<file path="config.mk">
export PLATFORM = asap7
export DESIGN_NAME = decodificador_quadratura
export DESIGN_NICKNAME = d
export VERILOG_FILES = /design/src/rtl/decodificador_quadratura.sv
export SDC_FILE = /design/constraint.sdc
export NUM_CORES = 1
export LEC_CHECK = 0
export BUFFER_PORTS_ARGS = -buffer_cell BUFx4_ASAP7_75t_R
export CAP_MARGIN = 20
export CORE_ASPECT_RATIO = 0.5
export CORE_UTILIZATION = 35
export CORNER = TC
export CTS_CLUSTER_SIZE = 12
export DETAILED_ROUTE_END_ITERATION = 12
export GPL_TIMING_DRIVEN = 1
export PLACE_DENSITY = 0.52
export SYNTH_ARGS = -nofsm -noshare
export SYNTH_HDL_FRONTEND = slang
export SYNTH_SLANG_ARGS = --single-unit
</file>
<file path="constraint.sdc">
# times in ps, capacitances in fF
create_clock -name clk -period 430 [get_ports clk]
set_input_delay 0 -clock clk [delete_from_list [all_inputs] [get_ports clk]]
set_output_delay 0 -clock clk [all_outputs]
set_load 0.5 [all_outputs]
</file>
<file path="src/rtl/decodificador_quadratura.sv">
// Quadrature encoder front end: synchronizes and debounces both channels, decodes
// Gray-code direction and issues single-cycle step strobes for the up/down counter.
module decodificador_quadratura #(
  parameter int unsigned FILTRO_CICLOS = 4,
  parameter int unsigned PASSOS        = 1
) (
  input  logic clk,
  input  logic rst_n,
  input  logic enc_a,
  input  logic enc_b,
  input  logic habilitar,
  output logic acrescer,
  output logic decrecer,
  output logic erro
);

  localparam int unsigned CW     = 8;
  localparam int unsigned INIT_W = 9;
  localparam int unsigned AW     = 4;
  localparam logic signed [AW-1:0] PASSOS_POS = AW'(PASSOS);
  localparam logic signed [AW-1:0] PASSOS_NEG = -PASSOS_POS;

  typedef enum logic {INICIO, ATIVO} estado_t;

  estado_t              estado_q, estado_d;
  logic                 a_s1_q, a_s1_d, a_s2_q, a_s2_d;
  logic                 b_s1_q, b_s1_d, b_s2_q, b_s2_d;
  logic                 a_filt_q, a_filt_d, b_filt_q, b_filt_d;
  logic [CW-1:0]        cnt_a_q, cnt_a_d, cnt_b_q, cnt_b_d;
  logic [INIT_W-1:0]    ini_cnt_q, ini_cnt_d;
  logic [1:0]           prev_q, prev_d;
  logic signed [AW-1:0] acc_q, acc_d;
  logic                 acrescer_q, acrescer_d;
  logic                 decrecer_q, decrecer_d;
  logic                 erro_q, erro_d;

  logic signed [AW-1:0] delta;
  logic signed [AW-1:0] acc_sum;
  logic [1:0]           cur;

  always_ff @(posedge clk or negedge rst_n) begin
    if (!rst_n) begin
      estado_q   <= INICIO;
      a_s1_q     <= 1'b0;
      a_s2_q     <= 1'b0;
      b_s1_q     <= 1'b0;
      b_s2_q     <= 1'b0;
      a_filt_q   <= 1'b0;
      b_filt_q   <= 1'b0;
      cnt_a_q    <= '0;
      cnt_b_q    <= '0;
      ini_cnt_q  <= '0;
      prev_q     <= 2'b00;
      acc_q      <= '0;
      acrescer_q <= 1'b0;
      decrecer_q <= 1'b0;
      erro_q     <= 1'b0;
    end else begin
      estado_q   <= estado_d;
      a_s1_q     <= a_s1_d;
      a_s2_q     <= a_s2_d;
      b_s1_q     <= b_s1_d;
      b_s2_q     <= b_s2_d;
      a_filt_q   <= a_filt_d;
      b_filt_q   <= b_filt_d;
      cnt_a_q    <= cnt_a_d;
      cnt_b_q    <= cnt_b_d;
      ini_cnt_q  <= ini_cnt_d;
      prev_q     <= prev_d;
      acc_q      <= acc_d;
      acrescer_q <= acrescer_d;
      decrecer_q <= decrecer_d;
      erro_q     <= erro_d;
    end
  end

  always_comb begin
    estado_d   = estado_q;
    a_s1_d     = enc_a;
    a_s2_d     = a_s1_q;
    b_s1_d     = enc_b;
    b_s2_d     = b_s1_q;
    a_filt_d   = a_filt_q;
    b_filt_d   = b_filt_q;
    cnt_a_d    = cnt_a_q;
    cnt_b_d    = cnt_b_q;
    ini_cnt_d  = ini_cnt_q;
    prev_d     = prev_q;
    acc_d      = acc_q;
    acrescer_d = 1'b0;
    decrecer_d = 1'b0;
    erro_d     = 1'b0;
    delta      = '0;
    acc_sum    = '0;
    cur        = {a_filt_q, b_filt_q};

    unique case (estado_q)
      // Bypass the filter and track the resting position so power-up never steps
      INICIO: begin
        a_filt_d = a_s2_q;
        b_filt_d = b_s2_q;
        cnt_a_d  = '0;
        cnt_b_d  = '0;
        prev_d   = {a_s2_q, b_s2_q};
        acc_d    = '0;
        if (ini_cnt_q == INIT_W'(FILTRO_CICLOS + 1)) begin
          estado_d = ATIVO;
        end else begin
          ini_cnt_d = ini_cnt_q + INIT_W'(1);
        end
      end

      ATIVO: begin
        if (a_s2_q == a_filt_q) begin
          cnt_a_d = '0;
        end else if (cnt_a_q == CW'(FILTRO_CICLOS - 1)) begin
          a_filt_d = a_s2_q;
          cnt_a_d  = '0;
        end else begin
          cnt_a_d = cnt_a_q + CW'(1);
        end

        if (b_s2_q == b_filt_q) begin
          cnt_b_d = '0;
        end else if (cnt_b_q == CW'(FILTRO_CICLOS - 1)) begin
          b_filt_d = b_s2_q;
          cnt_b_d  = '0;
        end else begin
          cnt_b_d = cnt_b_q + CW'(1);
        end

        prev_d = cur;
        case ({prev_q, cur})
          4'b00_10, 4'b10_11, 4'b11_01, 4'b01_00: delta = AW'(1);
          4'b10_00, 4'b11_10, 4'b01_11, 4'b00_01: delta = -AW'(1);
          4'b00_11, 4'b11_00, 4'b01_10, 4'b10_01: erro_d = 1'b1;
          default: delta = '0;
        endcase

        // Disabled: progress is discarded but the previous state keeps tracking
        acc_sum = acc_q + delta;
        if (!habilitar) begin
          acc_d = '0;
        end else if (delta != '0) begin
          if (acc_sum == PASSOS_POS) begin
            acrescer_d = 1'b1;
            acc_d      = '0;
          end else if (acc_sum == PASSOS_NEG) begin
            decrecer_d = 1'b1;
            acc_d      = '0;
          end else begin
            acc_d = acc_sum;
          end
        end
      end

      default: estado_d = INICIO;
    endcase
  end

  assign acrescer = acrescer_q;
  assign decrecer = decrecer_q;
  assign erro     = erro_q;

endmodule

</file>
==> impl_metrics.toml, run 1 <==
[run]
cap_violations = 0

[clock_tree]
cts.repair.resized = 0
tritoncts = "done"
clk_pin_slew_ps = 23
clock_tree.buffer_depth = 2
clock-root-buffer = "BUFx4"
clock_sinks = 41
clk_latency_ps = 56
postCtsSetupRepairBufs = 0
htreeDepth = 2
cts_made_buffers = 5

[synth]
ys_seq_area_share_pct = 53.5
yosysWarnings = 1
synth_top_area_share_pct = 53.5
avgSynthCellArea_um2 = 0.168
synthArstFlopShare_pct = 100
synthTopCellsByArea = "DFFASRHQNx1, XOR2x2, AND3x1"
syn-cell-area_um2 = 29.1
synth_ff_type = "DFFASRHQNx1"
synth-seq-cells = 41
synthCells = 173
yosys.area.top_type = "DFFASRHQNx1"
synth_cell_types = 23

[pwr]
power.density_mw_per_mm2 = 11600
pwr-share-clk_pct = 17.2
p_sw_share_pct = 38.1
seq_power_share_pct = 31.5
power_frac_comb_pct = 51.3
ir_worst_vdd_uv = 4240
p_int_mw = 0.247
power_switching_mw = 0.152
power_mw = 0.398
p_leak_nw = 22.6

[detailed_routing]
dr_wl_m4_um = 17
wl_um = 404
post_drt_wl_per_cell_um = 1.43
first_iter_violations = 26
routed_via_density = 5.79
antenna_left = 0
dr.pass1.iters = 2
wl_m2_um = 184
wl_m3_um = 192
vias = 1639
drcViolationCount = 0

[timing]
fmax_ghz = 2.71
finalHoldViolations = 0
slew_violations = 0
tightest_slew_ps = 177
finalSetupViolations = 0
period_share_pct = 85.7
final.setup.tns_ps = 0
maxSlewHeadroom_pct = 44.8
finClkSkew_ps = 4.48
fin_crit_ps = 369
rsz0062_at_grt = "false"

[layout]
drive_above_1_share_pct = 29.1
final_cell_count_no_fill = 283
nets = 242
layout_common_cells = "DFFASRHQNx1, TIEHIx1, AND3x1, INVx1, XOR2x2"
syn_to_final_growth_pct = 18.2
antenna_cells = 0

[hold_path]
holdCritPathClass = "input port to register"
holdCritStartpoint = "habilitar"

[placement]
io_buffers = 7
placed_cells = 264
hpwl_um = 284
finalWeightedCongestion = 0.483

[critical_path]
start_kind = "register"
r2r-end = "acc_q[0]$_DFFE_PN0P_"
reg2reg_slack_ps = 61
startpoint = "a_filt_q$_DFFE_PN0P_"
cp-end-kind = "register"
crit_fanout = 4
crit_path_end = "acc_q[0]$_DFFE_PN0P_"
cp.required_ps = 467
r2r-start = "a_filt_q$_DFFE_PN0P_"
rr_worst_depth = 9
path_class = "register to register"
crit_arrival_ps = 406

[floorplan]
dieWidth_um = 14.9
rows = 23
initial_core_util_pct = 36.4
core_area_um2 = 79.8
pin_count = 8
die_area_um2 = 126
die_height_um = 8.45

[global_routing]
track_usage_pct = 4.37
overflow = 0
grt_pass1_vias = 1603
grt_pass1_wl_um = 702
grt_start_max_net_pins = 42

[status]
status = "complete, no violations"
==> power groups by stage <==
stage               registers, mW  clock network [mW]  logic [mW]
finish                      0.125              0.0683       0.204
global route                0.127              0.0737       0.215
CTS                         0.126              0.0708       0.206
detailed placement          0.129                   0       0.204
global placement            0.128                   0       0.202
floorplan                   0.125                   0       0.187
==> cell usage after synthesis, types with 3 or more instances <==
master / n
NAND2x1: 10
XNOR2x2: 10
AND3x1: 19
OAI22x1: 3
NOR2x1: 6
DFFASRHQNx1: 41
AND2x2: 10
INVx1: 15
XOR2x2: 14
OR2x2: 3
AO21x1: 6
OR3x1: 12
OAI21x1: 6
OA21x2: 5
==> critical path, cell delays in order, from the launching register on <==
cell	delay [ps]
DFFASRHQNx1	77
XOR2x2	44
XNOR2x2	40
AND2x2	23
FAx1	22
XNOR2x2	46
AND3x1	19
OA21x2	26
AO21x1	33
OAI22x1	19
==> metal layers <==
layer	global-route usage, %	part of all wire [%]	vias up
M4	1.46	4.2	10
M7	0	0	-
M1	-	-	656
M2	10.1	46	935
M3	8.30	48	38
M5	1.51	2.5	0
M6	0	0	0
==> cell type report <==
type / instances / area (µm²)
clock buffers: 7 / 0.758
well taps: 46 / 1.34
inverters: 15 / 0.656
clock inverters: 1 / 0.0729
multi-input cells: 114 / 12.7
flip-flops and latches: 41 / 15.5
repair buffers: 18 / 1.52
tie cells: 41 / 1.79
fillers: 406 / 45.4
==> flip-flops by register name, indices dropped and copies added (netlist names), 2 cells and up <==
signal,cells
cnt_b_q,8
cnt_a_q,8
prev_q,2
ini_cnt_q,9
acc_q,4
==> cell families (layout without fill, tap and decap cells) <==
logic type,count (synthesis),in the layout,synth area share [%]
fa+ha+maj,1,1,0.702
buf+inv,17,41,2.76
compound gates,21,21,8.27
flops,41,41,53.5
xor+xnor,24,24,13.2
simple gates,68,68,21.4
other cells,1,41,0.150
==> worst min path at each step <==
stage,end,depth (start not counted)
6_report,acrescer$_DFF_PN0_,4
3_5_place_dp,b_s1_q$_DFF_PN0_,1
2_1_floorplan,a_filt_q$_DFFE_PN0P_,0
3_3_place_gp,b_s1_q$_DFF_PN0_,1
4_1_cts,a_s1_q$_DFF_PN0_,4
5_1_grt,acrescer$_DFF_PN0_,4
==> metrics by stage <==
step                hold WS, ps  cell area (µm²)  worst slack, ps  utilization [%]
finish                     2.86             34.4             61.3             43.1
global route               1.91             34.4             49.9             43.1
CTS                       0.465             34.3             59.2             43.0
detailed placement         12.6             32.7             58.3             41.0
global placement           12.5             32.7             62.6             41.0
floorplan                 -21.2             30.8             67.5                -
==> repair_timing <==
| action | 4_1_cts | 5_1_grt |
|---|---|---|
| setup endpoints to repair | 0 | 0 |
| hold endpoints to repair | 49 | 1 |
| hold buffers | 10 | 1 |
(Power assumes the default switching activity.)
==> run 2, diff against run 1 <==
--- a/config.mk
+++ b/config.mk
@@ -13,7 +13,7 @@
 export CTS_CLUSTER_SIZE = 12
 export DETAILED_ROUTE_END_ITERATION = 12
 export GPL_TIMING_DRIVEN = 1
-export PLACE_DENSITY = 0.52
+export PLACE_DENSITY = 0.48
 export SYNTH_ARGS = -nofsm -noshare
 export SYNTH_HDL_FRONTEND = slang
 export SYNTH_SLANG_ARGS = --single-unit
==> constraint.sdc (replaced) <==
# times in ps, capacitances in fF
create_clock -name clk -period 440 [get_ports clk]
set_input_delay 0 -clock clk [delete_from_list [all_inputs] [get_ports clk]]
set_output_delay 0 -clock clk [all_outputs]
set_load 0.5 [all_outputs]
==> run 2 against run 1 <==
  * Sequential power hardly changed
  * Total power is 0.33% higher
  * Clock skew is 0.60 ps higher
  * Die area stayed put
  * Sequential cell count stayed put
  * Largest cell class unchanged
==> impl_metrics.toml, run 2 (same netlist as run 1, synthesis figures left out) <==
[status]
status = "complete, no violations"

[layout]
fill_cells = 390
antenna_cells = 0
syn_to_final_growth_pct = 18.8
drive_above_1_share_pct = 29.1
nets = 242
largest_reg_flops = 9
layout_common_cells = "DFFASRHQNx1, TIEHIx1, AND3x1, INVx1, XOR2x2"
design_area_um2 = 34.5
final_cell_count_no_fill = 283
top_register = "ini_cnt_q"
largest_registers = "ini_cnt_q x9, cnt_a_q x8, cnt_b_q x8"

[placement]
io_buffers = 7
hpwl_um = 291
dpl_cell_area_um2 = 32.7
finalWeightedCongestion = 0.494
placed_cells = 264

[detailed_routing]
antenna_left = 0
first_iter_violations = 19
post_drt_wl_per_cell_um = 1.44
routed_via_density = 5.86
drcViolationCount = 0
vias = 1657
wl_um = 408
dr.pass1.iters = 2

[critical_path]
path_class = "register to register"
start_kind = "register"
r2r-end = "acc_q[2]$_DFFE_PN0P_"
rr_worst_depth = 9
crit_fanout = 4
cp-end-kind = "register"
r2r-start = "a_filt_q$_DFFE_PN0P_"
crit_path_end = "acc_q[2]$_DFFE_PN0P_"
reg2reg_slack_ps = 70
startpoint = "a_filt_q$_DFFE_PN0P_"
crit_arrival_ps = 406
cp.required_ps = 475

[floorplan]
core_area_um2 = 79.8
pin_count = 8
initial_core_util_pct = 36.4
die_area_um2 = 126
dieWidth_um = 14.9
die_height_um = 8.45
rows = 23

[timing]
period_share_pct = 84.1
finClkSkew_ps = 5.08
tightest_slew_ps = 181
final.setup.tns_ps = 0
fin_crit_ps = 370
rsz0062_at_grt = "false"
maxSlewHeadroom_pct = 43.3
finalSetupViolations = 0
slew_violations = 0
finalHoldViolations = 0
fmax_ghz = 2.70

[clock_tree]
postCtsSetupRepairBufs = 0
clk_latency_ps = 57
tritoncts = "done"
cts_hold_buf = 11
clk_pin_slew_ps = 23
clock_tree.buffer_depth = 2
cts.repair.resized = 0
cts_made_buffers = 5
htreeDepth = 2
clock_sinks = 41
clock-root-buffer = "BUFx4"

[pwr]
power.density_mw_per_mm2 = 11600
ir_worst_vdd_uv = 4590
p_leak_nw = 22.9

[global_routing]
track_usage_pct = 4.44
grt_start_max_net_pins = 42
grt_pass1_wl_um = 695
overflow = 0
grt_pass1_vias = 1527

[run]
cap_violations = 0

[hold_path]
holdCritPathClass = "input port to register"
## run 2: cell count changes in the layout (fill, tap and decap cells not counted)
cell | before | now
BUFx8 | 1 | 0
BUFx10 | 0 | 2
INVx3 | 1 | 0
## run 2: how the worst min path moves through the flow
| stage | startpoint | end | cells after the start |
|---|---|---|---|
| 2_1_floorplan | rst_n | a_filt_q$_DFFE_PN0P_ | 0 |
| 3_3_place_gp | enc_b | b_s1_q$_DFF_PN0_ | 1 |
| 3_5_place_dp | enc_a | a_s1_q$_DFF_PN0_ | 1 |
| 4_1_cts | habilitar | acrescer$_DFF_PN0_ | 4 |
| 5_1_grt | habilitar | acrescer$_DFF_PN0_ | 4 |
| 6_report | habilitar | acrescer$_DFF_PN0_ | 4 |
## run 2: cell type report
| type | count | area, µm² | share of cell area (%) |
|---|---|---|---|
| Tap cell | 46 | 1.34 | 3.89 |
| Inverter | 15 | 0.656 | 1.90 |
| Timing Repair Buffer | 18 | 1.52 | 4.39 |
| Tie cell | 41 | 1.79 | 5.19 |
| Multi-Input combinational cell | 114 | 12.7 | 36.7 |
| Sequential cell | 41 | 15.5 | 45.0 |
| Clock buffer | 8 | 0.991 | 2.87 |
## run 2: worst max-delay path, cell delays in order (launching register included)
cell         delay, ps
DFFASRHQNx1         78
XOR2x2              44
XNOR2x2             40
AND2x2              23
FAx1                22
XNOR2x2             46
AND3x1              19
OA21x2              26
AO21x1              33
OAI22x1             18
## run 2: through the flow
| stage | hold WS, ps | utilization (%) | total power, mW | worst slack [ps] |
|---|---|---|---|---|
| after floorplan | -21.2 | - | 0.305 | 77.5 |
| after global placement | 12.5 | 41.0 | 0.323 | 72.7 |
| after detailed placement | 12.6 | 41.0 | 0.325 | 67.7 |
| after CTS | 2.07 | 43.3 | 0.404 | 68.4 |
| after global routing | 2.99 | 43.3 | 0.416 | 58.2 |
| final | 3.66 | 43.3 | 0.400 | 69.9 |
## run 2: report_power, final
part	internal, mW	total [mW]	leakage (nW)	switching (mW)
clock network	0.0418	0.0771	1.28	0.0354
registers	0.102	0.123	6.45	0.0206
logic	0.108	0.200	15.2	0.0921
total	0.252	0.400	22.9	0.148
## run 2: per-layer routing
| layer | wire length [µm] | up-vias | global-route usage (%) | part of all wire, % |
|---|---|---|---|---|
| M7 | 0 | - | 0 | 0 |
| M6 | 0 | 0 | 0 | 0 |
| M5 | 11 | 0 | 1.80 | 2.7 |
| M4 | 21 | 11 | 1.86 | 5.1 |
| M3 | 177 | 41 | 7.71 | 43 |
| M2 | 197 | 949 | 10.5 | 48 |
| M1 | - | 656 | - | - |
==> run 3, diff against run 2 <==
--- a/config.mk
+++ b/config.mk
@@ -13,7 +13,7 @@
 export CTS_CLUSTER_SIZE = 12
 export DETAILED_ROUTE_END_ITERATION = 12
 export GPL_TIMING_DRIVEN = 1
-export PLACE_DENSITY = 0.48
+export PLACE_DENSITY = 0.5
 export SYNTH_ARGS = -nofsm -noshare
 export SYNTH_HDL_FRONTEND = slang
 export SYNTH_SLANG_ARGS = --single-unit
==> constraint.sdc (replaced) <==
# times in ps, capacitances in fF
create_clock -name clk -period 330 [get_ports clk]
set_input_delay 0 -clock clk [delete_from_list [all_inputs] [get_ports clk]]
set_output_delay 0 -clock clk [all_outputs]
set_load 0.5 [all_outputs]
==> run 3 against run 2 <==
  * Highest routed layer unchanged
  * Hold slack lost 1.1 ps
  * Register-to-register slack lost 81 ps
  * Global-route usage grew 0.13 points
  * Cell area grew 3.3%
  * The flow now finishes with violations (negative setup slack)
  * Wire length grew 2.5%
  * Clock-buffer cell count shrank 1
  * Largest cell class unchanged
  * Total power grew 45%
  * Via count grew 5.4%
  * Maximum frequency grew 8.4%
  * Sequential share of layout area shrank 1.5 points
==> impl_metrics.toml, run 3 (same netlist as run 1, synthesis figures left out) <==
[status]
status = "finished, violations left"
violations = "negative setup slack"

[timing]
fmax_ghz = 2.93
finClkSkew_ps = 2.93
tightest_slew_ps = 185
period_share_pct = 103
slew_violations = 0
maxSlewHeadroom_pct = 42.1
fin_crit_ps = 341
final.setup.tns_ps = -48.5
finalHoldViolations = 0
worst_slack_ps = -11.5
finalSetupViolations = 5
rsz0062_at_grt = "true"

[layout]
layout_common_cells = "DFFASRHQNx1, TIEHIx1, AND3x1, INVx1, BUFx3"
antenna_cells = 0
syn_to_final_growth_pct = 22.7
drive_above_1_share_pct = 33.5
nets = 257
top_register = "ini_cnt_q"
largest_registers = "ini_cnt_q x9, cnt_a_q x8, cnt_b_q x8"
largest_reg_flops = 9
utilization_pct = 44.7

[global_routing]
grt_pass1_wl_um = 715
m2_usage_pct = 10.3
use_m3_pct = 8.56
track_usage_pct = 4.57
grt_pass1_vias = 1587
grt_start_max_net_pins = 42
overflow = 0
top_usage_layer = "M2"
grtUsagem4_pct = 1.74

[detailed_routing]
antenna_left = 0
vias = 1746
drcViolationCount = 0
wl_um = 418
routed_via_density = 5.88
first_iter_violations = 36
dr.pass1.iters = 2
post_drt_wl_per_cell_um = 1.41

[clock_tree]
tritoncts = "done"
clock_tree.buffer_depth = 2
clock_sinks = 41
cts.repair.resized = 0
clock-root-buffer = "BUFx4"
htreeDepth = 2
cts_made_buffers = 5
clk_pin_slew_ps = 23
clk_latency_ps = 56

[hold_path]
holdCritPathClass = "input port to register"

[floorplan]
pin_count = 8
die_height_um = 8.45
die_area_um2 = 126
core_area_um2 = 79.8
dieWidth_um = 14.9
initial_core_util_pct = 36.4
rows = 23

[pwr]
power_frac_comb_pct = 57.9
p_int_mw = 0.371
pwr-share-clk_pct = 14.9
p_sw_share_pct = 36.1
seq_power_share_pct = 27.1
power_switching_mw = 0.210
ir_worst_vdd_uv = 7690
power_mw = 0.580
p_leak_nw = 24.7
power.density_mw_per_mm2 = 16300

[critical_path]
cp.required_ps = 368
crit_arrival_ps = 380
path_class = "register to register"
cp-end-kind = "register"
crit_fanout = 3
start_kind = "register"

[placement]
hpwl_um = 298
finalWeightedCongestion = 0.496
io_buffers = 7

[run]
cap_violations = 0
-- run 3: layer usage --
layer / up-vias / wire, µm
M7: - / 0
M6: 0 / 0
M5: 0 / 12
M4: 10 / 17
M3: 46 / 195
M2: 1005 / 192
M1: 685 / -
-- run 3: power groups by stage --
| stage | registers, mW | logic, mW | clock network (mW) |
|---|---|---|---|
| final | 0.157 | 0.336 | 0.0867 |
| after global routing | 0.159 | 0.352 | 0.0925 |
| after CTS | 0.157 | 0.338 | 0.0892 |
| after detailed placement | 0.161 | 0.335 | 0 |
| after global placement | 0.160 | 0.333 | 0 |
| after floorplan | 0.163 | 0.248 | 0 |
-- run 3: through the flow --
stage	cells	hold WS (ps)	area (µm²)	setup slack [ps]
6_report	297	2.53	35.7	-11.5
3_3_place_gp	279	12.5	34.1	-11.7
5_1_grt	297	1.81	35.7	-20.9
2_1_floorplan	213	-21.2	30.9	-26.7
3_5_place_dp	279	12.6	34.1	-14.8
4_1_cts	297	1.89	35.7	-12.6
-- run 3: final timing paths --
check | cells past startpoint | to | start | slack, ps
worst max register to register | 9 | acc_q[0]$_DFFE_PN0P_ | a_filt_q$_DFFE_PN0P_ | -11
max in group asynchronous | 3 | acc_q[2]$_DFFE_PN0P_ | rst_n | 277
worst max-delay path | 9 | acc_q[0]$_DFFE_PN0P_ | a_filt_q$_DFFE_PN0P_ | -11
worst min register to register | 1 | b_s2_q$_DFF_PN0_ | b_s1_q$_DFF_PN0_ | 45
worst min-delay path | 4 | acrescer$_DFF_PN0_ | habilitar | 3
min in group asynchronous | 3 | cnt_a_q[0]$_DFF_PN0_ | rst_n | 8
-- run 3: critical path, stage by stage (launching register included) --
cell	delay (ps)
DFFASRHQNx1	66
XOR2x2	42
XNOR2x2	37
AND2x4	20
FAx1	23
XNOR2x2	46
AND3x1	19
OA21x2	26
AO21x2	30
OAI22x1	15
-- run 3: repair_timing --
item | 4_1_cts | 5_1_grt
setup buffers | 0 | 0
hold buffers | 11 | 0
pin swaps | 1 | 9
endpoints found under the hold margin | 49 | 0
endpoints found under the setup margin | 5 | 5
-- run 3: area by class of cell --
cell class | count | area (µm²)
well taps | 46 | 1.34
fillers | 420 | 44.1
flip-flops and latches | 41 | 15.5
clock buffers | 7 | 0.758
repair buffers | 33 | 2.83
tie cells | 41 | 1.79
multi-input cells | 114 | 12.8
inverters | 15 | 0.656
